`config.mk`:
```
export PLATFORM = ihp-sg13g2
export DESIGN_NAME = vga_patterngen_multi
export DESIGN_NICKNAME = d
export VERILOG_FILES = /design/src/rtl/vga_pattern_pkg.sv /design/src/rtl/vga_raster_tracker.sv /design/src/rtl/vga_patterngen_multi.sv
export SDC_FILE = /design/constraint.sdc
export NUM_CORES = 1
export LEC_CHECK = 0
export BUFFER_PORTS_ARGS = -buffer_cell sg13g2_buf_2
export CORE_MARGIN = 20
export CORE_UTILIZATION = 44
export DETAILED_ROUTE_END_ITERATION = 10
export PLACE_DENSITY_LB_ADDON = 0.05
export SYNTH_ARGS = -nofsm -noshare
export SYNTH_HDL_FRONTEND = slang
export SYNTH_SLANG_ARGS = --single-unit
```
`constraint.sdc`:
```
create_clock -name i_Clk -period 2.8 [get_ports i_Clk]
set_input_delay 0.84 -clock i_Clk [delete_from_list [all_inputs] [get_ports i_Clk]]
set_output_delay 0.84 -clock i_Clk [all_outputs]
set_load 0.1 [all_outputs]
```
`src/rtl/vga_pattern_pkg.sv`:
```
`default_nettype none
// ============================================================================
// Module      : vga_pattern_pkg
// Description : Shared mode encoding and colour-bar table for the multi-mode
//               VGA test-pattern generator.
// Revision    : 1.0 - initial release
// ============================================================================
package vga_pattern_pkg;

    // Pattern selection, latched once per frame
    typedef enum logic [1:0] {
        MODE_RAMP    = 2'd0,
        MODE_BARS    = 2'd1,
        MODE_CHECKER = 2'd2,
        MODE_VGRAD   = 2'd3
    } mode_e;

    // Bar colours as {R,G,B} on/off flags; element 0 is the leftmost bar.
    // Order: white, yellow, cyan, green, magenta, red, blue, black.
    localparam logic [7:0][2:0] BAR_RGB = {
        3'b000,     // 7 black
        3'b001,     // 6 blue
        3'b100,     // 5 red
        3'b101,     // 4 magenta
        3'b010,     // 3 green
        3'b011,     // 2 cyan
        3'b110,     // 1 yellow
        3'b111      // 0 white
    };

endpackage
`default_nettype wire

```
`src/rtl/vga_raster_tracker.sv`:
```
`default_nettype none
// ============================================================================
// Module      : vga_raster_tracker
// Description : Derives pixel (x) and line (y) positions from the VGA timing
//               strobes, detects the DE and VSync falling edges, and (when
//               VGA_PATTERN_SCROLL_EN is defined) keeps a per-frame counter
//               used as a horizontal scroll offset.
// Revision    : 1.0 - initial release
// ============================================================================
module vga_raster_tracker #(
    parameter int H_CTR_W = 11,
    parameter int V_CTR_W = 10
) (
    input  logic               i_Clk,
    input  logic               i_Rst_n,
    input  logic               i_DE,
    input  logic               i_HSync,
    input  logic               i_VSync,
    output logic [H_CTR_W-1:0] o_X,
    output logic [H_CTR_W-1:0] o_Xe,
    output logic [V_CTR_W-1:0] o_Y,
    output logic               o_Frame_Start
);

    logic               r_de_d;
    logic               r_vs_d;
    logic [H_CTR_W-1:0] r_x;
    logic [V_CTR_W-1:0] r_y;
    logic               w_de_fall;
    logic               w_vs_fall;

    // The VSync history resets low so that a sync already low when reset
    // releases (i.e. a falling edge that happened during reset) is not seen.
    assign w_de_fall = r_de_d & ~i_DE;
    assign w_vs_fall = r_vs_d & ~i_VSync;

    // Previous-cycle copies of DE and VSync for edge detection
    always_ff @(posedge i_Clk or negedge i_Rst_n) begin
        if (!i_Rst_n) begin
            r_de_d <= 1'b0;
            r_vs_d <= 1'b0;
        end else begin
            r_de_d <= i_DE;
            r_vs_d <= i_VSync;
        end
    end

    // Pixel counter: HSync clear has priority over a coincident DE
    always_ff @(posedge i_Clk or negedge i_Rst_n) begin
        if (!i_Rst_n) begin
            r_x <= '0;
        end else if (!i_HSync) begin
            r_x <= '0;
        end else if (i_DE && (r_x != '1)) begin
            r_x <= r_x + H_CTR_W'(1);
        end
    end

    // Line counter: advances at the end of each active line, VSync clear wins
    always_ff @(posedge i_Clk or negedge i_Rst_n) begin
        if (!i_Rst_n) begin
            r_y <= '0;
        end else if (!i_VSync) begin
            r_y <= '0;
        end else if (w_de_fall && (r_y != '1)) begin
            r_y <= r_y + V_CTR_W'(1);
        end
    end

`ifdef VGA_PATTERN_SCROLL_EN
    logic [H_CTR_W-1:0] r_frame;

    // Frame counter wraps; it shifts the effective x by one pixel per frame
    always_ff @(posedge i_Clk or negedge i_Rst_n) begin
        if (!i_Rst_n) begin
            r_frame <= '0;
        end else if (w_vs_fall) begin
            r_frame <= r_frame + H_CTR_W'(1);
        end
    end

    assign o_Xe = r_x + r_frame;
`else
    assign o_Xe = r_x;
`endif

    assign o_X           = r_x;
    assign o_Y           = r_y;
    assign o_Frame_Start = w_vs_fall;

endmodule
`default_nettype wire

```
`src/rtl/vga_patterngen_multi.sv`:
```
`default_nettype none
// ============================================================================
// Module      : vga_patterngen_multi
// Description : Multi-mode VGA test-pattern generator (ramp, colour bars,
//               checkerboard, vertical grey gradient). One-cycle latency with
//               sync strobes delayed to stay aligned with the colour word.
//               Optional macro VGA_PATTERN_SCROLL_EN scrolls BARS/CHECKER
//               left by one pixel per frame.
// Revision    : 1.0 - initial release
// ============================================================================
module vga_patterngen_multi
    import vga_pattern_pkg::*;
#(
    parameter int COLOR_W    = 3,
    parameter int STEP       = 31,
    parameter int BAR_W      = 80,
    parameter int CHECK_LOG2 = 5,
    parameter int GRAD_SHIFT = 4,
    parameter int H_CTR_W    = 11,
    parameter int V_CTR_W    = 10
) (
    input  logic               i_Clk,
    input  logic               i_Rst_n,
    input  logic               i_DE,
    input  logic               i_HSync,
    input  logic               i_VSync,
    input  logic [1:0]         i_Mode,
    output logic               o_DE,
    output logic               o_HSync,
    output logic               o_VSync,
    output logic [COLOR_W-1:0] o_R,
    output logic [COLOR_W-1:0] o_G,
    output logic [COLOR_W-1:0] o_B
);

    localparam int                 STEP_W      = (STEP > 1) ? $clog2(STEP) : 1;
    localparam logic [COLOR_W-1:0] c_FULL      = {COLOR_W{1'b1}};
    localparam logic [STEP_W-1:0]  c_STEP_LAST = STEP_W'(STEP - 1);

    logic [H_CTR_W-1:0] w_x;
    logic [H_CTR_W-1:0] w_xe;
    logic [V_CTR_W-1:0] w_y;
    logic               w_frame_start;
    logic               w_unused_x;

    mode_e              r_mode;
    logic [COLOR_W-1:0] r_ramp_r;
    logic [COLOR_W-1:0] r_ramp_g;
    logic [COLOR_W-1:0] r_ramp_b;
    logic [STEP_W-1:0]  r_step;

    logic [2:0]         w_bar_idx;
    logic [2:0]         w_bar_rgb;
    logic               w_check;
    logic [COLOR_W-1:0] w_grey;
    logic [COLOR_W-1:0] w_pix_r;
    logic [COLOR_W-1:0] w_pix_g;
    logic [COLOR_W-1:0] w_pix_b;

    vga_raster_tracker #(
        .H_CTR_W (H_CTR_W),
        .V_CTR_W (V_CTR_W)
    ) u_tracker (
        .i_Clk         (i_Clk),
        .i_Rst_n       (i_Rst_n),
        .i_DE          (i_DE),
        .i_HSync       (i_HSync),
        .i_VSync       (i_VSync),
        .o_X           (w_x),
        .o_Xe          (w_xe),
        .o_Y           (w_y),
        .o_Frame_Start (w_frame_start)
    );

    // Raw x is exported by the tracker for observability; patterns use xe
    assign w_unused_x = ^w_x;

    // Pattern selection is sampled only at the start of a frame
    always_ff @(posedge i_Clk or negedge i_Rst_n) begin
        if (!i_Rst_n) begin
            r_mode <= MODE_RAMP;
        end else if (w_frame_start) begin
            r_mode <= mode_e'(i_Mode);
        end
    end

    // Ramp: restart at full white each line, step one channel down every STEP pixels
    always_ff @(posedge i_Clk or negedge i_Rst_n) begin
        if (!i_Rst_n) begin
            r_ramp_r <= c_FULL;
            r_ramp_g <= c_FULL;
            r_ramp_b <= c_FULL;
            r_step   <= '0;
        end else if (!i_HSync) begin
            r_ramp_r <= c_FULL;
            r_ramp_g <= c_FULL;
            r_ramp_b <= c_FULL;
            r_step   <= '0;
        end else if (i_DE) begin
            if (r_step == c_STEP_LAST) begin
                r_step <= '0;
                if (r_ramp_r != '0) begin
                    r_ramp_r <= r_ramp_r - COLOR_W'(1);
                end else if (r_ramp_g != '0) begin
                    r_ramp_g <= r_ramp_g - COLOR_W'(1);
                end else if (r_ramp_b != '0) begin
                    r_ramp_b <= r_ramp_b - COLOR_W'(1);
                end
            end else begin
                r_step <= r_step + STEP_W'(1);
            end
        end
    end

    // Bar index counts the bar boundaries at or left of xe, saturating at 7
    always_comb begin
        w_bar_idx = '0;
        for (int k = 1; k < 8; k++) begin
            if (int'(w_xe) >= k * BAR_W) begin
                w_bar_idx = w_bar_idx + 3'd1;
            end
        end
    end

    assign w_bar_rgb = BAR_RGB[w_bar_idx];
    assign w_check   = w_xe[CHECK_LOG2] ^ w_y[CHECK_LOG2];
    assign w_grey    = w_y[GRAD_SHIFT +: COLOR_W];

    // Pattern mux for the pixel presented on the inputs this cycle
    always_comb begin
        w_pix_r = '0;
        w_pix_g = '0;
        w_pix_b = '0;
        case (r_mode)
            MODE_RAMP: begin
                w_pix_r = r_ramp_r;
                w_pix_g = r_ramp_g;
                w_pix_b = r_ramp_b;
            end
            MODE_BARS: begin
                w_pix_r = {COLOR_W{w_bar_rgb[2]}};
                w_pix_g = {COLOR_W{w_bar_rgb[1]}};
                w_pix_b = {COLOR_W{w_bar_rgb[0]}};
            end
            MODE_CHECKER: begin
                w_pix_r = w_check ? '0 : c_FULL;
                w_pix_g = w_check ? '0 : c_FULL;
                w_pix_b = w_check ? '0 : c_FULL;
            end
            MODE_VGRAD: begin
                w_pix_r = w_grey;
                w_pix_g = w_grey;
                w_pix_b = w_grey;
            end
            default: begin
                w_pix_r = '0;
                w_pix_g = '0;
                w_pix_b = '0;
            end
        endcase
    end

    // Output stage: colour and strobes move together; blanking forces black
    always_ff @(posedge i_Clk or negedge i_Rst_n) begin
        if (!i_Rst_n) begin
            o_DE    <= 1'b0;
            o_HSync <= 1'b1;
            o_VSync <= 1'b1;
            o_R     <= '0;
            o_G     <= '0;
            o_B     <= '0;
        end else begin
            o_DE    <= i_DE;
            o_HSync <= i_HSync;
            o_VSync <= i_VSync;
            o_R     <= i_DE ? w_pix_r : '0;
            o_G     <= i_DE ? w_pix_g : '0;
            o_B     <= i_DE ? w_pix_b : '0;
        end
    end

endmodule
`default_nettype wire

```
`ihp-sg13g2_excerpts/config.mk`:
```
# From ihp-sg13g2/config.mk (excerpt)
# A value set with ?= is a default, which the design's own settings replace.
export DONT_USE_CELLS += \
sg13g2_lgcp_1 \
sg13g2_sighold \
sg13g2_slgcp_1 \
sg13g2_dfrbp_2
export IO_PLACER_V ?= Metal2
export IO_PLACER_H ?= Metal3
export CORE_MARGIN ?= 17.5
export PLACE_DENSITY ?= 0.65
export MIN_ROUTING_LAYER    ?= Metal2
export MAX_ROUTING_LAYER    ?= Metal5
```
`ihp-sg13g2_excerpts/tech.lef`:
```
# From ihp-sg13g2/lef/sg13g2_tech.lef (excerpt)
LAYER Metal2
  TYPE ROUTING ;
  DIRECTION VERTICAL ;
  PITCH 0.48 ;
  WIDTH 0.20 ;
END Metal2
LAYER Metal3
  TYPE ROUTING ;
  DIRECTION HORIZONTAL ;
  PITCH 0.42 ;
  WIDTH 0.20 ;
END Metal3
LAYER Metal4
  TYPE ROUTING ;
  DIRECTION VERTICAL ;
  PITCH 0.48 ;
  WIDTH 0.20 ;
END Metal4
LAYER Metal5
  TYPE ROUTING ;
  DIRECTION HORIZONTAL ;
  PITCH 0.42 ;
  WIDTH 0.20 ;
END Metal5
# From ihp-sg13g2/lef/sg13g2_stdcell.lef (excerpt)
SITE CoreSite
  CLASS CORE ;
  SIZE 0.48 BY 3.78 ;
END CoreSite
```
`ihp-sg13g2_excerpts/setRC.tcl`:
```
# From ihp-sg13g2/setRC.tcl (excerpt)
# kohm/um and pF/um, for estimates until the routed wires are extracted.
set_layer_rc -layer Metal2 -resistance 2.53519E-03 -capacitance 1.69121E-04
set_layer_rc -layer Metal3 -resistance 1.54329E-03 -capacitance 1.82832E-04
set_layer_rc -layer Metal4 -resistance 6.31424E-04 -capacitance 1.66454E-04
set_layer_rc -layer Metal5 -resistance 6.84051E-04 -capacitance 8.57431E-05
set_wire_rc -signal -resistance 2.07259E-03 -capacitance 1.73072E-04
set_wire_rc -clock -resistance 2.48603E-03 -capacitance 1.44812E-04
```
`ihp-sg13g2_excerpts/cells.lib`:
```
/* Parts of the Liberty data used for synthesis and timing (excerpt, values as in the source). It
   holds, for a selection of cell families, the type with the most instances after synthesis of run
   1. It also covers part of the worst setup path after synthesis of run 1. Some of that path's arcs
   have their delay table, with only the index points near the path's slews and loads. Of an arc's
   conditions, only those that set its delay on the path are kept. The other tables are samples, cut
   to their first index points. Everything else is left out. */
/* ihp-sg13g2/lib/sg13g2_stdcell_typ_1p20V_25C.lib */
library (sg13g2_stdcell_typ_1p20V_25C) {
  delay_model : table_lookup;
  capacitive_load_unit (1,pf);
  leakage_power_unit : "1pW";
  time_unit : "1ns";
  voltage_unit : "1V";
  nom_temperature : 25;
  nom_voltage : 1.2;
  operating_conditions (sg13g2_stdcell_typ_1p20V_25C) {
    process : 1;
    temperature : 25;
    voltage : 1.2;
  }
  lu_table_template (TIMING_DELAY_7x7ds1) {
    variable_1 : input_net_transition;
    variable_2 : total_output_net_capacitance;
  }
  power_lut_template (passive_POWER_7x1ds1) {
    variable_1 : input_transition_time;
  }
  cell (sg13g2_a21oi_1) {
    area : 9.072;
    cell_leakage_power : 114.477;
    pin (Y) {
      direction : "output";
      function : "!((A1*A2)+B1)";
      max_capacitance : 0.3;
    }
    pin (A1) {
      direction : "input";
      capacitance : 0.00301392;
      rise_capacitance : 0.00298592;
      fall_capacitance : 0.00304192;
    }
    pin (A2) {
      direction : "input";
      capacitance : 0.00304949;
      rise_capacitance : 0.00309582;
      fall_capacitance : 0.00300316;
    }
    pin (B1) {
      direction : "input";
      capacitance : 0.00287829;
      rise_capacitance : 0.0029488;
      fall_capacitance : 0.00280779;
    }
  }
  cell (sg13g2_a221oi_1) {
    area : 14.5152;
    pin (Y) {
      direction : "output";
      function : "!((A1*A2)+(B1*B2)+C1)";
      max_capacitance : 0.3;
      timing () {
        related_pin : "A2";
        timing_sense : negative_unate;
        timing_type : combinational;
        when : "(A1 * B1 * !B2 * !C1)";
        cell_rise (TIMING_DELAY_7x7ds1) {
          index_1 ("0.0186, 0.0966");
          index_2 ("0.001, 0.0234");
          values ( \
            "0.118621, 0.318279", \
            "0.148888, 0.349803" \
          );
        }
      }
    }
    pin (A1) {
      direction : "input";
      capacitance : 0.00296655;
      rise_capacitance : 0.00294125;
      fall_capacitance : 0.00299185;
    }
    pin (A2) {
      direction : "input";
      capacitance : 0.00300247;
      rise_capacitance : 0.00305076;
      fall_capacitance : 0.00295419;
    }
    pin (B1) {
      direction : "input";
      capacitance : 0.00292453;
      rise_capacitance : 0.00291621;
      fall_capacitance : 0.00293285;
    }
    pin (B2) {
      direction : "input";
      capacitance : 0.00302059;
      rise_capacitance : 0.00308525;
      fall_capacitance : 0.00295594;
    }
    pin (C1) {
      direction : "input";
      capacitance : 0.0028559;
      rise_capacitance : 0.00293337;
      fall_capacitance : 0.00277843;
    }
  }
  cell (sg13g2_and2_1) {
    area : 9.072;
    pin (X) {
      direction : "output";
      function : "(A*B)";
      max_capacitance : 0.3;
      timing () {
        related_pin : "A";
        timing_sense : positive_unate;
        timing_type : combinational;
        cell_rise (TIMING_DELAY_7x7ds1) {
          index_1 ("0.0186, 0.0966");
          index_2 ("0.001, 0.0234, 0.039");
          values ( \
            "0.0662975, 0.135082, 0.178785", \
            "0.0984872, 0.168245, 0.211872" \
          );
        }
      }
    }
    pin (A) {
      direction : "input";
      capacitance : 0.00254256;
      rise_capacitance : 0.00254437;
      fall_capacitance : 0.00254074;
    }
    pin (B) {
      direction : "input";
      capacitance : 0.00253612;
      rise_capacitance : 0.0025895;
      fall_capacitance : 0.00248274;
    }
  }
  cell (sg13g2_and4_1) {
    area : 14.5152;
    pin (X) {
      direction : "output";
      function : "(A*B*C*D)";
      max_capacitance : 0.3;
      timing () {
        related_pin : "B";
        timing_sense : positive_unate;
        timing_type : combinational;
        cell_rise (TIMING_DELAY_7x7ds1) {
          index_1 ("0.0186, 0.0966");
          index_2 ("0.001, 0.0234");
          values ( \
            "0.127583, 0.210797", \
            "0.157046, 0.240545" \
          );
        }
      }
    }
    pin (A) {
      direction : "input";
      capacitance : 0.00236977;
      rise_capacitance : 0.0023564;
      fall_capacitance : 0.00238314;
    }
    pin (B) {
      direction : "input";
      capacitance : 0.00249579;
      rise_capacitance : 0.00253026;
      fall_capacitance : 0.00246131;
    }
    pin (C) {
      direction : "input";
      capacitance : 0.00249119;
      rise_capacitance : 0.00253497;
      fall_capacitance : 0.00244741;
    }
    pin (D) {
      direction : "input";
      capacitance : 0.00249915;
      rise_capacitance : 0.00255237;
      fall_capacitance : 0.00244592;
    }
  }
  cell (sg13g2_buf_4) {
    area : 14.5152;
    pin (X) {
      direction : "output";
      function : "A";
      max_capacitance : 1.2;
      timing () {
        related_pin : "A";
        timing_sense : positive_unate;
        timing_type : combinational;
        cell_rise (TIMING_DELAY_7x7ds1) {
          index_1 ("0.0186, 0.0966");
          index_2 ("0.001, 0.0936");
          values ( \
            "0.0708627, 0.146472", \
            "0.112562, 0.189354" \
          );
        }
      }
    }
    pin (A) {
      direction : "input";
      capacitance : 0.00370215;
      rise_capacitance : 0.0038592;
      fall_capacitance : 0.00354511;
    }
  }
  cell (sg13g2_dfrbpq_1) {
    area : 48.9888;
    cell_leakage_power : 510.516;
    pin (Q) {
      direction : "output";
      function : "IQ";
      max_capacitance : 0.3;
    }
    pin (CLK) {
      direction : "input";
      capacitance : 0.00276968;
      rise_capacitance : 0.00296935;
      fall_capacitance : 0.00253673;
      internal_power () {
        rise_power (passive_POWER_7x1ds1) {
          index_1 ("0.0186, 0.0966");
          values ( \
            "0.0110468, 0.0106605" \
          );
        }
      }
    }
    pin (D) {
      direction : "input";
      capacitance : 0.00141962;
      rise_capacitance : 0.00140953;
      fall_capacitance : 0.00142972;
    }
    pin (RESET_B) {
      direction : "input";
      capacitance : 0.00508666;
      rise_capacitance : 0.00509659;
      fall_capacitance : 0.00507838;
    }
    ff (IQ,IQN) {
      clear : "RESET_B'";
      clocked_on : "CLK";
      next_state : "D";
    }
  }
  cell (sg13g2_nand3_1) {
    area : 9.072;
    pin (Y) {
      direction : "output";
      function : "!(A*B*C)";
      max_capacitance : 0.3;
      timing () {
        related_pin : "C";
        timing_sense : negative_unate;
        timing_type : combinational;
        cell_fall (TIMING_DELAY_7x7ds1) {
          index_1 ("0.0186, 0.0966, 0.174");
          index_2 ("0.001, 0.0234, 0.039");
          values ( \
            "0.0571511, 0.192513, 0.285443", \
            "0.0828929, 0.223763, 0.317191", \
            "0.099889, 0.250183, 0.344842" \
          );
        }
      }
    }
    pin (A) {
      direction : "input";
      capacitance : 0.00287977;
      rise_capacitance : 0.00291574;
      fall_capacitance : 0.0028438;
    }
    pin (B) {
      direction : "input";
      capacitance : 0.00300949;
      rise_capacitance : 0.00311491;
      fall_capacitance : 0.00290407;
    }
    pin (C) {
      direction : "input";
      capacitance : 0.00297917;
      rise_capacitance : 0.00310025;
      fall_capacitance : 0.00285809;
    }
  }
  cell (sg13g2_o21ai_1) {
    area : 9.072;
    cell_leakage_power : 126.64;
    pin (Y) {
      direction : "output";
      function : "!((A1+A2)*B1)";
      max_capacitance : 0.3;
    }
    pin (A1) {
      direction : "input";
      capacitance : 0.00337155;
      rise_capacitance : 0.00346418;
      fall_capacitance : 0.00327892;
    }
    pin (A2) {
      direction : "input";
      capacitance : 0.0033406;
      rise_capacitance : 0.00352754;
      fall_capacitance : 0.00315366;
    }
    pin (B1) {
      direction : "input";
      capacitance : 0.00320963;
      rise_capacitance : 0.00329962;
      fall_capacitance : 0.00311964;
    }
  }
}
```
== Yosys cells after proc, flatten, opt, wreduce, memory -nomap -nowiden ==
Memories as Yosys holds them, arrays and structs flattened.
Cells that the tools add are included.

* Bits in registers: 50
* ROM bits: 24
* Input bits: 7
* Memories: 1

* Add/sub/neg operators: 12
* $lt $le $gt $ge: 8
* Eq/ne operators: 15
* Multiplexer cells: 37
* Bitwise logic cells: 5
* Reductions and logical operators: 9

{| class="wikitable"
|+ Memory list
! name !! words !! bits a word !! rd ports !! clocked after memory_dff !! write ports !! RTL line !! text
|-
| (name not given) || 8 || 3 || 1 || 0 || 0 || vga_patterngen_multi.sv:125 || <nowiki>assign w_bar_rgb = BAR_RGB[w_bar_idx];</nowiki>
|}

{| class="wikitable"
|+ Operators by type and width
! cell !! count
|-
| 3-bit two-way mux || 26
|-
| 3-bit one-hot mux with 4 select lines || 3
|-
| 11-bit by 9-bit >= comparator with 1-bit output (second input constant) || 3
|-
| 11-bit by 8-bit >= comparator with 1-bit output (second input constant) || 2
|-
| 11-bit two-way mux || 2
|-
| 10-bit two-way mux || 2
|-
| 3-bit by 1-bit adder with 3-bit output (second input constant) || 6
|-
| 5-bit two-way mux || 3
|-
| 2-bit by 1-bit != test with 1-bit output (second input constant) || 6
|-
| 11-bit by 1-bit adder with 11-bit output (second input constant) || 1
|-
| 11-bit by 10-bit >= comparator with 1-bit output (second input constant) || 1
|-
| 11-bit by 7-bit >= comparator with 1-bit output (second input constant) || 1
|-
| 11-bit != test (second input constant) || 1
|-
| 10-bit by 1-bit adder with 10-bit output (second input constant) || 1
|-
| 10-bit != test (second input constant) || 1
|-
| 3-bit nonzero test || 3
|-
| 3-bit by 1-bit subtractor with 3-bit output (second input constant) || 3
|-
| 2-bit != test (second input constant) || 3
|-
| 5-bit by 1-bit adder with 5-bit output (second input constant) || 1
|-
| 5-bit equality test (second input constant) || 1
|-
| 5-bit AND reduction || 1
|-
| 2-bit equality test (second input constant) || 2
|-
| 3-bit by 4-bit < comparator with 1-bit output (second input constant) || 1
|-
| 4-bit AND reduction || 1
|-
| other kinds (8) || 11
|}

== Longest topological paths before layout ==
Gate-level depths: netlist of run 1.

* Depth after elaboration: 18
* Depth in mapped cells: 6

== Hierarchy ==
A second synthesis of run 1 with hierarchy kept.

* Cells, all modules: 302
* Area, all modules: 4906.1 um2

{| class="wikitable"
|+ By module, submodules not included
! module !! times used !! cells an instance !! area an instance (um2)
|-
| vga_patterngen_multi || 1 || 164 || 2634.5
|-
| vga_raster_tracker || 1 || 138 || 2271.6
|}

== Worst setup path before layout of run 1 ==
No wires, ideal clock.

* Kind: input to register
* Start point: input port i_DE
* End point: register r_ramp_g[0]
* Arrival time: 1.510 ns
* Setup slack: 1.152 ns
* Stages on the path: 6
* Path through: buf_4 -> and2_1 -> and4_1 -> buf_4 -> nand3_1 -> a221oi_1

* Word-level cells in the longest chain between the ends: 2

{| class="wikitable"
|+ Ends and longest elaborated chain
! item !! RTL line !! text
|-
| from (decl) || vga_patterngen_multi.sv:24 || <nowiki>input logic i_DE,</nowiki>
|-
| 2-bit != test (no source line) || -- ||
|-
| 4-bit AND reduction (no source line) || -- ||
|-
| to (signal assigned) || vga_patterngen_multi.sv:91 || <nowiki>r_ramp_g <= c_FULL;</nowiki>
|-
| to (signal assigned) || vga_patterngen_multi.sv:96 || <nowiki>r_ramp_g <= c_FULL;</nowiki>
|-
| to (signal assigned) || vga_patterngen_multi.sv:105 || <nowiki>r_ramp_g <= r_ramp_g - COLOR_W'(1);</nowiki>
|-
| to (decl) || vga_patterngen_multi.sv:48 || <nowiki>logic [COLOR_W-1:0] r_ramp_g;</nowiki>
|}

No other way between the ends.
A chain may end at the register's enable or synchronous reset.

== Worst setup path after layout of run 1 ==
* Start point: input port i_DE
* End point: register r_ramp_b[2]

* Word-level cells in the longest chain between the ends: 2

{| class="wikitable"
|+ Ends and longest elaborated chain
! item !! RTL line !! text
|-
| 2-bit != test (no source line) || -- ||
|-
| 5-bit AND reduction (no source line) || -- ||
|-
| to (signal assigned) || vga_patterngen_multi.sv:92 || <nowiki>r_ramp_b <= c_FULL;</nowiki>
|-
| to (signal assigned) || vga_patterngen_multi.sv:97 || <nowiki>r_ramp_b <= c_FULL;</nowiki>
|-
| to (signal assigned) || vga_patterngen_multi.sv:107 || <nowiki>r_ramp_b <= r_ramp_b - COLOR_W'(1);</nowiki>
|-
| to (decl) || vga_patterngen_multi.sv:49 || <nowiki>logic [COLOR_W-1:0] r_ramp_b;</nowiki>
|}

No other way between the ends.

== Cells and area after synthesis of run 1, for the excerpt's cell types ==
{| class="wikitable"
|+ Instances and area
! library cell !! count !! area (um2)
|-
| dfrbpq_1 || 50 || 2449.4
|-
| o21ai_1 || 39 || 353.8
|-
| a21oi_1 || 31 || 281.2
|-
| and2_1 || 20 || 181.4
|-
| nand3_1 || 13 || 117.9
|-
| and4_1 || 11 || 159.7
|-
| buf_4 || 3 || 43.5
|-
| a221oi_1 || 2 || 29.0
|-
| other types (20) || 124 || 1088.6
|-
| all cells || 293 || 4704.7
|}

== Slew, load and delay along the worst setup path after synthesis of run 1 ==
No wires, ideal clock.

* Kind: input to register
* Input arrival: 0.8400 ns

{| class="wikitable"
|+ Arc by arc
! library cell !! timing arc !! edges !! input slew (ns) !! fanout !! output load (pF) !! arc delay (ns) !! output arrival (ns)
|-
| buf_4 || A -> X || rise -> rise || 0.0000 || 10 || 0.0269 || 0.0820 || 0.9220
|-
| and2_1 || A -> X || rise -> rise || 0.0431 || 3 || 0.0085 || 0.0996 || 1.0216
|-
| and4_1 || B -> X || rise -> rise || 0.0490 || 2 || 0.0064 || 0.1591 || 1.1808
|-
| buf_4 || A -> X || rise -> rise || 0.0521 || 10 || 0.0296 || 0.1122 || 1.2930
|-
| nand3_1 || C -> Y || rise -> fall || 0.0473 || 1 || 0.0030 || 0.0786 || 1.3716
|-
| a221oi_1 || A2 -> Y || fall -> rise || 0.0598 || 1 || 0.0014 || 0.1383 || 1.5098
|}

* Arrival time: 1.5098 ns
* Data required time: 2.6620 ns
* Setup slack: 1.1521 ns

==> impl_metrics.csv, run 1 <==
group,metric,value,unit
global_routing,global_route.usage.metal4,0.0920,%
worst_setup_path,r2r-end,"r_ramp_b[2]$_DFFE_PN1P_",
sta,hold_viol_final,0,
power,cellLeakagePower,333,nW
logic_synthesis,yosysMostFrequentCell,"sg13g2_dfrbpq_1",
global_routing,metal2_usage_in_global_routing,13.7,%
worst_setup_path,cp.required,2.93,ns
sta,timing_worst_slew_pin_value,0.284,ns
routing,wl_metal2,3940,µm
floorplan,core-area,10100,µm²
final_layout,finished_layout_cell_area,5070,µm²
global_routing,grt_pass1_wl,12200,µm
worst_setup_path,timing.critical_path.to_type,"register",
clock_network,clkTransAtPathRegs,0.05,ns
logic_synthesis,ys_seq_area_share,52.1,%
clock_network,postCtsSetupRepairBufs,0,
sta,slew_violations,0,
sta,final_setup_vio_count,0,
final_layout,antenna-diode-count,0,
sta,worst_rel_slew_slack,88.7,%
placed_design,routability_driven_placement_congestion_ratio,0.474,
final_layout,fraction_of_final_layout_cells_sized_beyond_drive_strength_1,8.98,%
logic_synthesis,fraction_of_synthesized_cell_area_taken_by_the_top_area_cell_type,52.1,%
final_layout,flow.area_growth_from_synthesis,7.75,%
min_path,min_delay_worst_endpoint,"u_tracker.o_Y[0]$_DFFE_PN0P_",
placed_design,post-place-ws,0.928,ns
clock_network,cts_tree,"done",
sta,post-route-period-util,57.6,%
logic_synthesis,netlist_instances,293,
routing,drt-initial-drc-count,115,
floorplan,dieArea,20600,µm²
logic_synthesis,synthesis.yosys.warnings,1,
logic_synthesis,postSynthAreaPerCell,16.1,µm²
sta,maximum_clock_frequency,0.620,GHz
worst_setup_path,crit_path_launch_type,"input pin",
logic_synthesis,most_frequently_used_flop_master_after_synthesis,"sg13g2_dfrbpq_1",
worst_setup_path,timing.reg2reg.setup_slack,1.53,ns
min_path,worst_hold_path_type,"register to register",
routing,drt-pass1-iter-count,4,
routing,route.metal3.wl,3350,µm
sta,final_worst_clock_skew,0.00504,ns
routing,metal4RoutedLength,193,µm
placed_design,place.port_buffers,18,
sta,setup_total_negative_slack,0,ns
sta,postLayoutSetupSlackWorst,1.19,ns
routing,ant_nets,0,
min_path,timing.hold.worst_path_depth,2,
global_routing,largest_net_degree_at_the_start_of_global_routing,9,
routing,drt_via_density,6.34,
sta,drv_fanout,0,
final_layout,fin_nets,337,
outcome,status,"completed",
logic_synthesis,synth_top_cells_by_count,"50 x sg13g2_dfrbpq_1, 39 x sg13g2_o21ai_1, 31 x sg13g2_a21oi_1",
floorplan,ioPinCount,19,
floorplan,floorplan.initialDensity,46.4,%
logic_synthesis,synth.cell_area,4700,µm²
final_layout,final_util,50.0,%
placed_design,post-dp-hpwl,5640,µm
worst_setup_path,critical_path_arrival,1.75,ns
floorplan,num_tap_cells,0,
floorplan,die_x,143,µm
power,irDropWorstVdd,1860,µV
routing,remaining_drc_errors,0,
clock_network,h-tree-depth,3,
logic_synthesis,ys_ff_latch,50,
clock_network,clk_root_buffer_cell,"sg13g2_buf_4",
logic_synthesis,net_count_after_synthesis,300,
final_layout,num-fill-cells,599,
run,max_cap_viol_count,0,
floorplan,num_rows,26,
power,power.density_cell_area,289,nW/µm²
worst_setup_path,regToRegStartpoint,"r_step[1]$_DFFE_PN0P_",
sta,final.min_clock_period,1.61,ns
global_routing,grt.busiest_layer,"Metal2",
worst_setup_path,path_class,"input pin to register",
clock_network,postCtsResizedCells,0,
clock_network,postCtsHoldBufs,0,
global_routing,grt_antenna_before_repair,0,
routing,dr_total_vias,2116,
global_routing,grt_use_total,5.39,%
worst_setup_path,crit_path_max_fanout,8,
sta,grt_setup_unrepaired,"false",
clock_network,worst_skew_pair.late_latency,0.25,ns
logic_synthesis,synth_area_leader_cell,"sg13g2_dfrbpq_1",
logic_synthesis,distinct_cell_type_count_of_the_synthesized_netlist,28,
floorplan,dieHeight,143,µm
clock_network,cts_buffers,9,
min_path,hp-start,"u_tracker.o_Y[1]$_DFFE_PN0P_",
placed_design,post_dp_cell_area,4910,µm²
global_routing,grt.overflow.total,0,
global_routing,global_route.usage.metal3,8.39,%
global_routing,grt_pass1_vias,2098,
routing,drt_wl_total,7490,µm
clock_network,clock_sink_count,50,
clock_network,max-clock-path-buffers,2,
routing,post_drt_wl_per_cell,22.4,µm
worst_setup_path,ff2ff_path_depth,5,
logic_synthesis,ys_top_cells_by_area,"sg13g2_dfrbpq_1 52%, sg13g2_o21ai_1 7.5%, sg13g2_a21oi_1 6.0%",
[how the worst max path moves through the flow]
stage / start / end / slack (ns) / cells past startpoint
3_5_place_dp: i_DE / r_ramp_b[2]$_DFFE_PN1P_ / 0.93 / 6
6_report: i_DE / r_ramp_b[2]$_DFFE_PN1P_ / 1.19 / 6
2_1_floorplan: i_DE / r_ramp_g[0]$_DFFE_PN1P_ / 1.15 / 6
5_1_grt: i_DE / r_ramp_b[2]$_DFFE_PN1P_ / 1.13 / 6
3_3_place_gp: i_DE / r_ramp_b[2]$_DFFE_PN1P_ / 0.93 / 6
4_1_cts: i_DE / r_ramp_b[2]$_DFFE_PN1P_ / 1.19 / 6
[per-stage QoR]
step	hold slack, ns	cells	power (mW)
2_1_floorplan	0.287	293	1.15
3_3_place_gp	0.308	319	1.20
3_5_place_dp	0.307	319	1.20
4_1_cts	0.321	334	1.47
5_1_grt	0.333	334	1.52
6_report	0.316	334	1.47
[cells by family (layout without fill, tap and decap cells)]
kind of cell	after synthesis	in the layout	share of synthesized area, %
compound gates	75	75	14.8
xor+xnor	2	2	0.617
simple gates	134	134	27.2
flops	50	50	52.1
mux	2	2	0.771
buf+inv	30	71	4.47
[worst max-delay path: stages]
cell and delay (ns):
sg13g2_buf_2 0.07, sg13g2_and2_1 0.12, sg13g2_and4_1 0.21, sg13g2_buf_1 0.18, sg13g2_and4_1 0.22, sg13g2_a21o_1 0.11
[power by group]
part	total, mW	internal, mW	switching (mW)
logic	0.173	0.0396	0.133
registers	1.01	0.999	0.00838
clock network	0.285	0.125	0.160
[cell type report]
class,count,area (µm²),share of cell area (%)
Sequential cell,50,2450,48.3
Clock buffer,9,131,2.58
Clock inverter,6,32.7,0.644
Timing Repair Buffer,39,319,6.30
Multi-Input combinational cell,213,2040,40.3
Inverter,17,92.5,1.83
[placed cells by master (no fill, tap or decap), drive strengths merged]
cell type   n
o21ai      39
nand4       5
dfrbpq     50
nor4        2
mux2        2
a21oi      31
a221oi      2
xor2        1
nor2       23
nand3      13
nand2      13
buf        48
inv        23
nor2b      10
a21o        1
nor3       17
and4       11
nand3b      7
a22oi       2
and3        4
nand2b      4
or3         2
and2       20
or2         3
xnor2       1
[per-layer routing]
metal,vias up,part of all wire [%]
Metal5,-,0
Metal4,0,2.6
Metal3,33,45
Metal2,939,53
Metal1,1144,-
[flip-flops by register name (all words and copies together) (netlist names), 2 cells and up]
register / count
r_ramp_r: 3
o_R: 3
o_B: 3
r_ramp_g: 3
r_mode: 2
u_tracker.o_Y: 10
u_tracker.o_X: 11
r_step: 5
r_ramp_b: 3
o_G: 3
Note: power is estimated with default switching activity, not from simulation.
==> run 2: changes to the inputs <==
clock period = 1.59 ns   (was 2.8 ns; I/O delays follow)
==> impl_metrics.csv, run 2 (synthesis gave the netlist of run 1 again) <==
group,metric,value,unit
run,max_cap_viol_count,0,
placed_design,post-dp-hpwl,5770,µm
global_routing,grt_pass1_vias,2138,
sta,drv_fanout,0,
placed_design,place.port_buffers,18,
floorplan,dieArea,20600,µm²
floorplan,core-area,10100,µm²
sta,post-route-period-util,77.4,%
floorplan,floorplan.initialDensity,46.4,%
clock_network,h-tree-depth,3,
power,sw_frac_of_total,20.2,%
clock_network,clkTransAtPathRegs,0.05,ns
floorplan,num_rows,26,
worst_setup_path,timing.critical_path.to_type,"register",
routing,drt-initial-drc-count,80,
min_path,hp-start,"u_tracker.o_Y[1]$_DFFE_PN0P_",
power,comb_power_share,11.9,%
power,seq_power_share,69.0,%
sta,worst_rel_slew_slack,88.3,%
floorplan,ioPinCount,19,
worst_setup_path,crit_path_launch_type,"input pin",
floorplan,dieHeight,143,µm
worst_setup_path,ff2ff_path_depth,5,
clock_network,cts_tree,"done",
routing,dr_total_vias,2105,
routing,drt_via_density,6.23,
routing,route.metal3.wl,3400,µm
sta,maximum_clock_frequency,0.813,GHz
sta,fin_hold_ws,0.320,ns
clock_network,worst_skew_pair.late_latency,0.23,ns
routing,metal4RoutedLength,28,µm
final_layout,layout.cells.most_common,"sg13g2_dfrbpq_1",
routing,remaining_drc_errors,0,
worst_setup_path,crit_path_max_fanout,8,
final_layout,fin_nets,341,
routing,wl_metal2,4200,µm
routing,ant_nets,0,
sta,final_worst_clock_skew,0.00523,ns
clock_network,max-clock-path-buffers,2,
clock_network,clk_root_buffer_cell,"sg13g2_buf_4",
placed_design,routability_driven_placement_congestion_ratio,0.476,
global_routing,grt.overflow.total,0,
routing,drt-pass1-iter-count,4,
floorplan,die_x,143,µm
power,power_report.internal_total,2.05,mW
power,power.density_cell_area,504,nW/µm²
sta,setup_total_negative_slack,0,ns
final_layout,max_ffs_per_register,11,
sta,slew_violations,0,
routing,drt_wl_total,7630,µm
final_layout,layout.cells.most_common_list,"50 x sg13g2_dfrbpq_1, 39 x sg13g2_o21ai_1, 31 x sg13g2_a21oi_1",
routing,post_drt_wl_per_cell,22.6,µm
global_routing,grt_use_total,5.32,%
sta,grt_setup_unrepaired,"false",
final_layout,fraction_of_final_layout_cells_sized_beyond_drive_strength_1,8.88,%
power,p_sw,0.520,mW
global_routing,largest_net_degree_at_the_start_of_global_routing,9,
sta,timing_worst_slew_pin_value,0.292,ns
worst_setup_path,timing.reg2reg.setup_slack,0.42,ns
clock_network,cts_buffers,9,
worst_setup_path,r2r-end,"r_ramp_g[1]$_DFFE_PN1P_",
sta,final.min_clock_period,1.23,ns
final_layout,flow.area_growth_from_synthesis,8.48,%
final_layout,num-fill-cells,622,
worst_setup_path,cp.required,1.70,ns
final_layout,finish.cell_count_without_fillers,338,
placed_design,dpl.cell_count,323,
worst_setup_path,regToRegStartpoint,"r_step[4]$_DFFE_PN0P_",
worst_setup_path,critical_path.endpoint,"r_ramp_g[1]$_DFFE_PN1P_",
clock_network,postCtsHoldBufs,0,
power,post-layout-total-power,2.57,mW
worst_setup_path,path_class,"input pin to register",
floorplan,num_tap_cells,0,
clock_network,postCtsResizedCells,0,
sta,hold_viol_final,0,
global_routing,grt_antenna_before_repair,0,
outcome,status,"completed",
clock_network,postCtsSetupRepairBufs,0,
clock_network,clock_sink_count,50,
global_routing,grt_pass1_wl,12400,µm
worst_setup_path,critical_path.startpoint,"i_DE",
power,share_clk_of_total_power,19.0,%
power,irDropWorstVdd,10300,µV
sta,final_setup_vio_count,0,
power,cellLeakagePower,327,nW
final_layout,antenna-diode-count,0,
worst_setup_path,critical_path_arrival,1.34,ns
min_path,worst_hold_path_type,"register to register",
==> run 2: cell count changes in the layout (fill, tap and decap cells not counted), sizes merged <==
cell  previous run  this run
buf             48        52
==> run 2: power by group through the flow <==
stage	clock (mW)	combinational (mW)	sequential, mW
6_report	0.489	0.307	1.78
5_1_grt	0.552	0.329	1.78
4_1_cts	0.509	0.312	1.77
3_5_place_dp	0	0.311	1.80
3_3_place_gp	0	0.312	1.80
2_1_floorplan	0	0.0962	1.93
==> run 2: per-stage QoR <==
step                      area [µm²]  worst slack (ns)  utilization, %
final                           5100             0.360            50.3
after global routing            5100             0.314            50.3
after CTS                       5100             0.377            50.3
after detailed placement        4940             0.149            48.7
after global placement          4940             0.182            48.7
after floorplan                 4700             0.236               -
==> run 2: layer usage <==
layer | GRT usage, % | up-vias | share of wire (%)
Metal2 | 12.7 | 940 | 55
Metal5 | 0 | - | 0
Metal3 | 8.97 | 10 | 45
Metal1 | - | 1155 | -
Metal4 | 0 | 0 | 0.37
==> run 2: worst min path at each step <==
stage                                              end  slack [ns]  cells past startpoint
after floorplan           u_tracker.o_Y[0]$_DFFE_PN0P_        0.29                      2
after global placement    u_tracker.o_X[5]$_DFFE_PN0P_        0.31                      2
after detailed placement  u_tracker.o_Y[0]$_DFFE_PN0P_        0.31                      2
after CTS                 u_tracker.o_Y[0]$_DFFE_PN0P_        0.33                      2
after global routing      u_tracker.o_Y[0]$_DFFE_PN0P_        0.35                      2
final                     u_tracker.o_Y[0]$_DFFE_PN0P_        0.32                      2
==> run 2: worst max-delay path: stages <==
cell and delay, ns:
sg13g2_buf_2 0.11, sg13g2_and2_1 0.13, sg13g2_and4_1 0.22, sg13g2_buf_1 0.17, sg13g2_and4_1 0.19, sg13g2_nor3_1 0.04
==> run 2: cell type report <==
cell class / instances / area (µm²) / share of cell area (%)
Clock buffer: 9 / 131 / 2.56
Inverter: 17 / 92.5 / 1.81
Sequential cell: 50 / 2450 / 48.0
Clock inverter: 6 / 32.7 / 0.640
Multi-Input combinational cell: 213 / 2040 / 40.1
Timing Repair Buffer: 43 / 354 / 6.93
==> run 3: changes to the inputs <==
clock period = 1.27 ns   (was 1.59 ns; I/O delays follow)
==> impl_metrics.csv, run 3 (synthesis gave the netlist of run 1 again) <==
group,metric,value,unit
worst_setup_path,critical_path_arrival,1.20,ns
floorplan,core-area,10100,µm²
sta,final_worst_clock_skew,0.0128,ns
sta,worst_rel_slew_slack,87.6,%
clock_network,max-clock-path-buffers,2,
clock_network,clkTransAtPathRegs,0.05,ns
final_layout,layout.cells.most_common,"sg13g2_dfrbpq_1",
final_layout,flow.area_growth_from_synthesis,10.6,%
floorplan,ioPinCount,19,
global_routing,grt_pass1_vias,2122,
worst_setup_path,path_class,"register to register",
final_layout,num-fill-cells,595,
final_layout,max_ffs_per_register,11,
global_routing,grt_antenna_before_repair,0,
worst_setup_path,cp.required,1.37,ns
floorplan,num_tap_cells,0,
worst_setup_path,timing.critical_path.to_type,"register",
clock_network,worst_skew_pair.late_latency,0.24,ns
clock_network,postCtsHoldBufs,0,
worst_setup_path,crit_path_max_fanout,7,
global_routing,grt_pass1_wl,12500,µm
final_layout,fin_nets,348,
floorplan,dieArea,20600,µm²
floorplan,die_x,143,µm
clock_network,h-tree-depth,3,
global_routing,grt.overflow.total,0,
floorplan,num_rows,26,
sta,final.min_clock_period,1.10,ns
outcome,status,"completed",
routing,drt_wl_total,7610,µm
routing,dr_total_vias,2156,
sta,setup_total_negative_slack,0,ns
placed_design,routability_driven_placement_congestion_ratio,0.479,
clock_network,clock_sink_count,50,
run,max_cap_viol_count,0,
routing,drt_via_density,6.23,
clock_network,postCtsSetupRepairBufs,0,
routing,ant_nets,0,
sta,grt_setup_unrepaired,"false",
global_routing,grt_use_total,5.37,%
power,irDropWorstVdd,4820,µV
routing,drt-pass1-iter-count,4,
sta,drv_fanout,0,
worst_setup_path,crit_path_launch_type,"register",
clock_network,clk_root_buffer_cell,"sg13g2_buf_4",
final_layout,layout.cells.most_common_list,"49 x sg13g2_dfrbpq_1, 39 x sg13g2_o21ai_1, 31 x sg13g2_a21oi_1",
sta,fin_hold_ws,0.282,ns
sta,final_setup_vio_count,0,
sta,post-route-period-util,86.4,%
sta,slew_violations,0,
placed_design,post-dp-hpwl,5870,µm
sta,maximum_clock_frequency,0.912,GHz
clock_network,cts_buffers,9,
floorplan,floorplan.initialDensity,46.4,%
global_routing,largest_net_degree_at_the_start_of_global_routing,9,
power,cellLeakagePower,327,nW
floorplan,dieHeight,143,µm
sta,hold_viol_final,0,
routing,drt-initial-drc-count,111,
sta,timing_worst_slew_pin_value,0.312,ns
power,power.density_cell_area,626,nW/µm²
placed_design,place.port_buffers,18,
final_layout,antenna-diode-count,0,
final_layout,fraction_of_final_layout_cells_sized_beyond_drive_strength_1,10.7,%
clock_network,cts_tree,"done",
routing,remaining_drc_errors,0,
min_path,worst_hold_path_type,"input pin to register",
routing,post_drt_wl_per_cell,22.0,µm
clock_network,postCtsResizedCells,0,
==> run 3: cell types whose count changed in the layout (fill, tap and decap cells not counted) <==
cell,delta
sg13g2_dfrbpq_1,-1
sg13g2_buf_2,+4
sg13g2_buf_8,+2
sg13g2_dfrbpq_2,+1
sg13g2_buf_1,+2
==> run 3: final timing paths <==
| kind | startpoint | endpoint | slack [ns] | cells past startpoint |
|---|---|---|---|---|
| max | u_tracker.o_X[8]$_DFFE_PN0P_ | o_B[1]$_DFF_PN0_ | 0.17 | 5 |
| min | i_VSync | u_tracker.r_vs_d$_DFF_PN0_ | 0.28 | 1 |
| max reg2reg | u_tracker.o_X[8]$_DFFE_PN0P_ | o_B[1]$_DFF_PN0_ | 0.17 | 5 |
| min reg2reg | u_tracker.o_Y[1]$_DFFE_PN0P_ | u_tracker.o_Y[0]$_DFFE_PN0P_ | 0.32 | 2 |
| max in group asynchronous | i_Rst_n | o_R[2]$_DFF_PN0_ | 0.56 | 3 |
| min in group asynchronous | i_Rst_n | o_VSync$_DFF_PN1_ | 0.39 | 1 |
==> run 3: power by group <==
| part | total, mW | switching [mW] | internal [mW] |
|---|---|---|---|
| Combinational | 0.389 | 0.294 | 0.0954 |
| Clock | 0.644 | 0.359 | 0.285 |
| Sequential | 2.22 | 0.0207 | 2.20 |
| Total | 3.26 | 0.674 | 2.58 |
==> run 3: final cells by class <==
| type | instances | area, µm² | area share (%) |
|---|---|---|---|
| Inverter | 17 | 92.5 | 1.78 |
| Timing Repair Buffer | 50 | 445 | 8.54 |
| Multi-Input combinational cell | 213 | 2040 | 39.3 |
| Clock inverter | 6 | 32.7 | 0.628 |
| Sequential cell | 50 | 2450 | 47.1 |
| Clock buffer | 10 | 138 | 2.65 |
==> run 3: through the flow <==
step | util [%] | cell area (µm²) | instances | setup WS (ns) | total power, mW
after global routing | 51.3 | 5200 | 346 | 0.0139 | 3.36
after global placement | 49.6 | 5030 | 330 | 0.0183 | 2.65
final | 51.3 | 5200 | 346 | 0.173 | 3.26
after floorplan | - | 4710 | 293 | 0.0811 | 2.53
after detailed placement | 49.6 | 5030 | 330 | 0.00506 | 2.65
after CTS | 51.3 | 5200 | 346 | 0.155 | 3.29
==> run 3: critical path, stage by stage (launching register included) <==
cell	delay [ns]
sg13g2_dfrbpq_1	0.23
sg13g2_buf_1	0.17
sg13g2_or2_1	0.11
sg13g2_nand3b_1	0.09
sg13g2_a221oi_1	0.26
sg13g2_o21ai_1	0.12
==> run 3: layer usage <==
metal	wire [µm]	track usage (%)	up-vias	part of all wire [%]
Metal4	86	0	0	1.1
Metal5	0	0	-	0
Metal3	3540	8.83	21	46
Metal1	-	-	1170	-
Metal2	3990	13.1	965	52
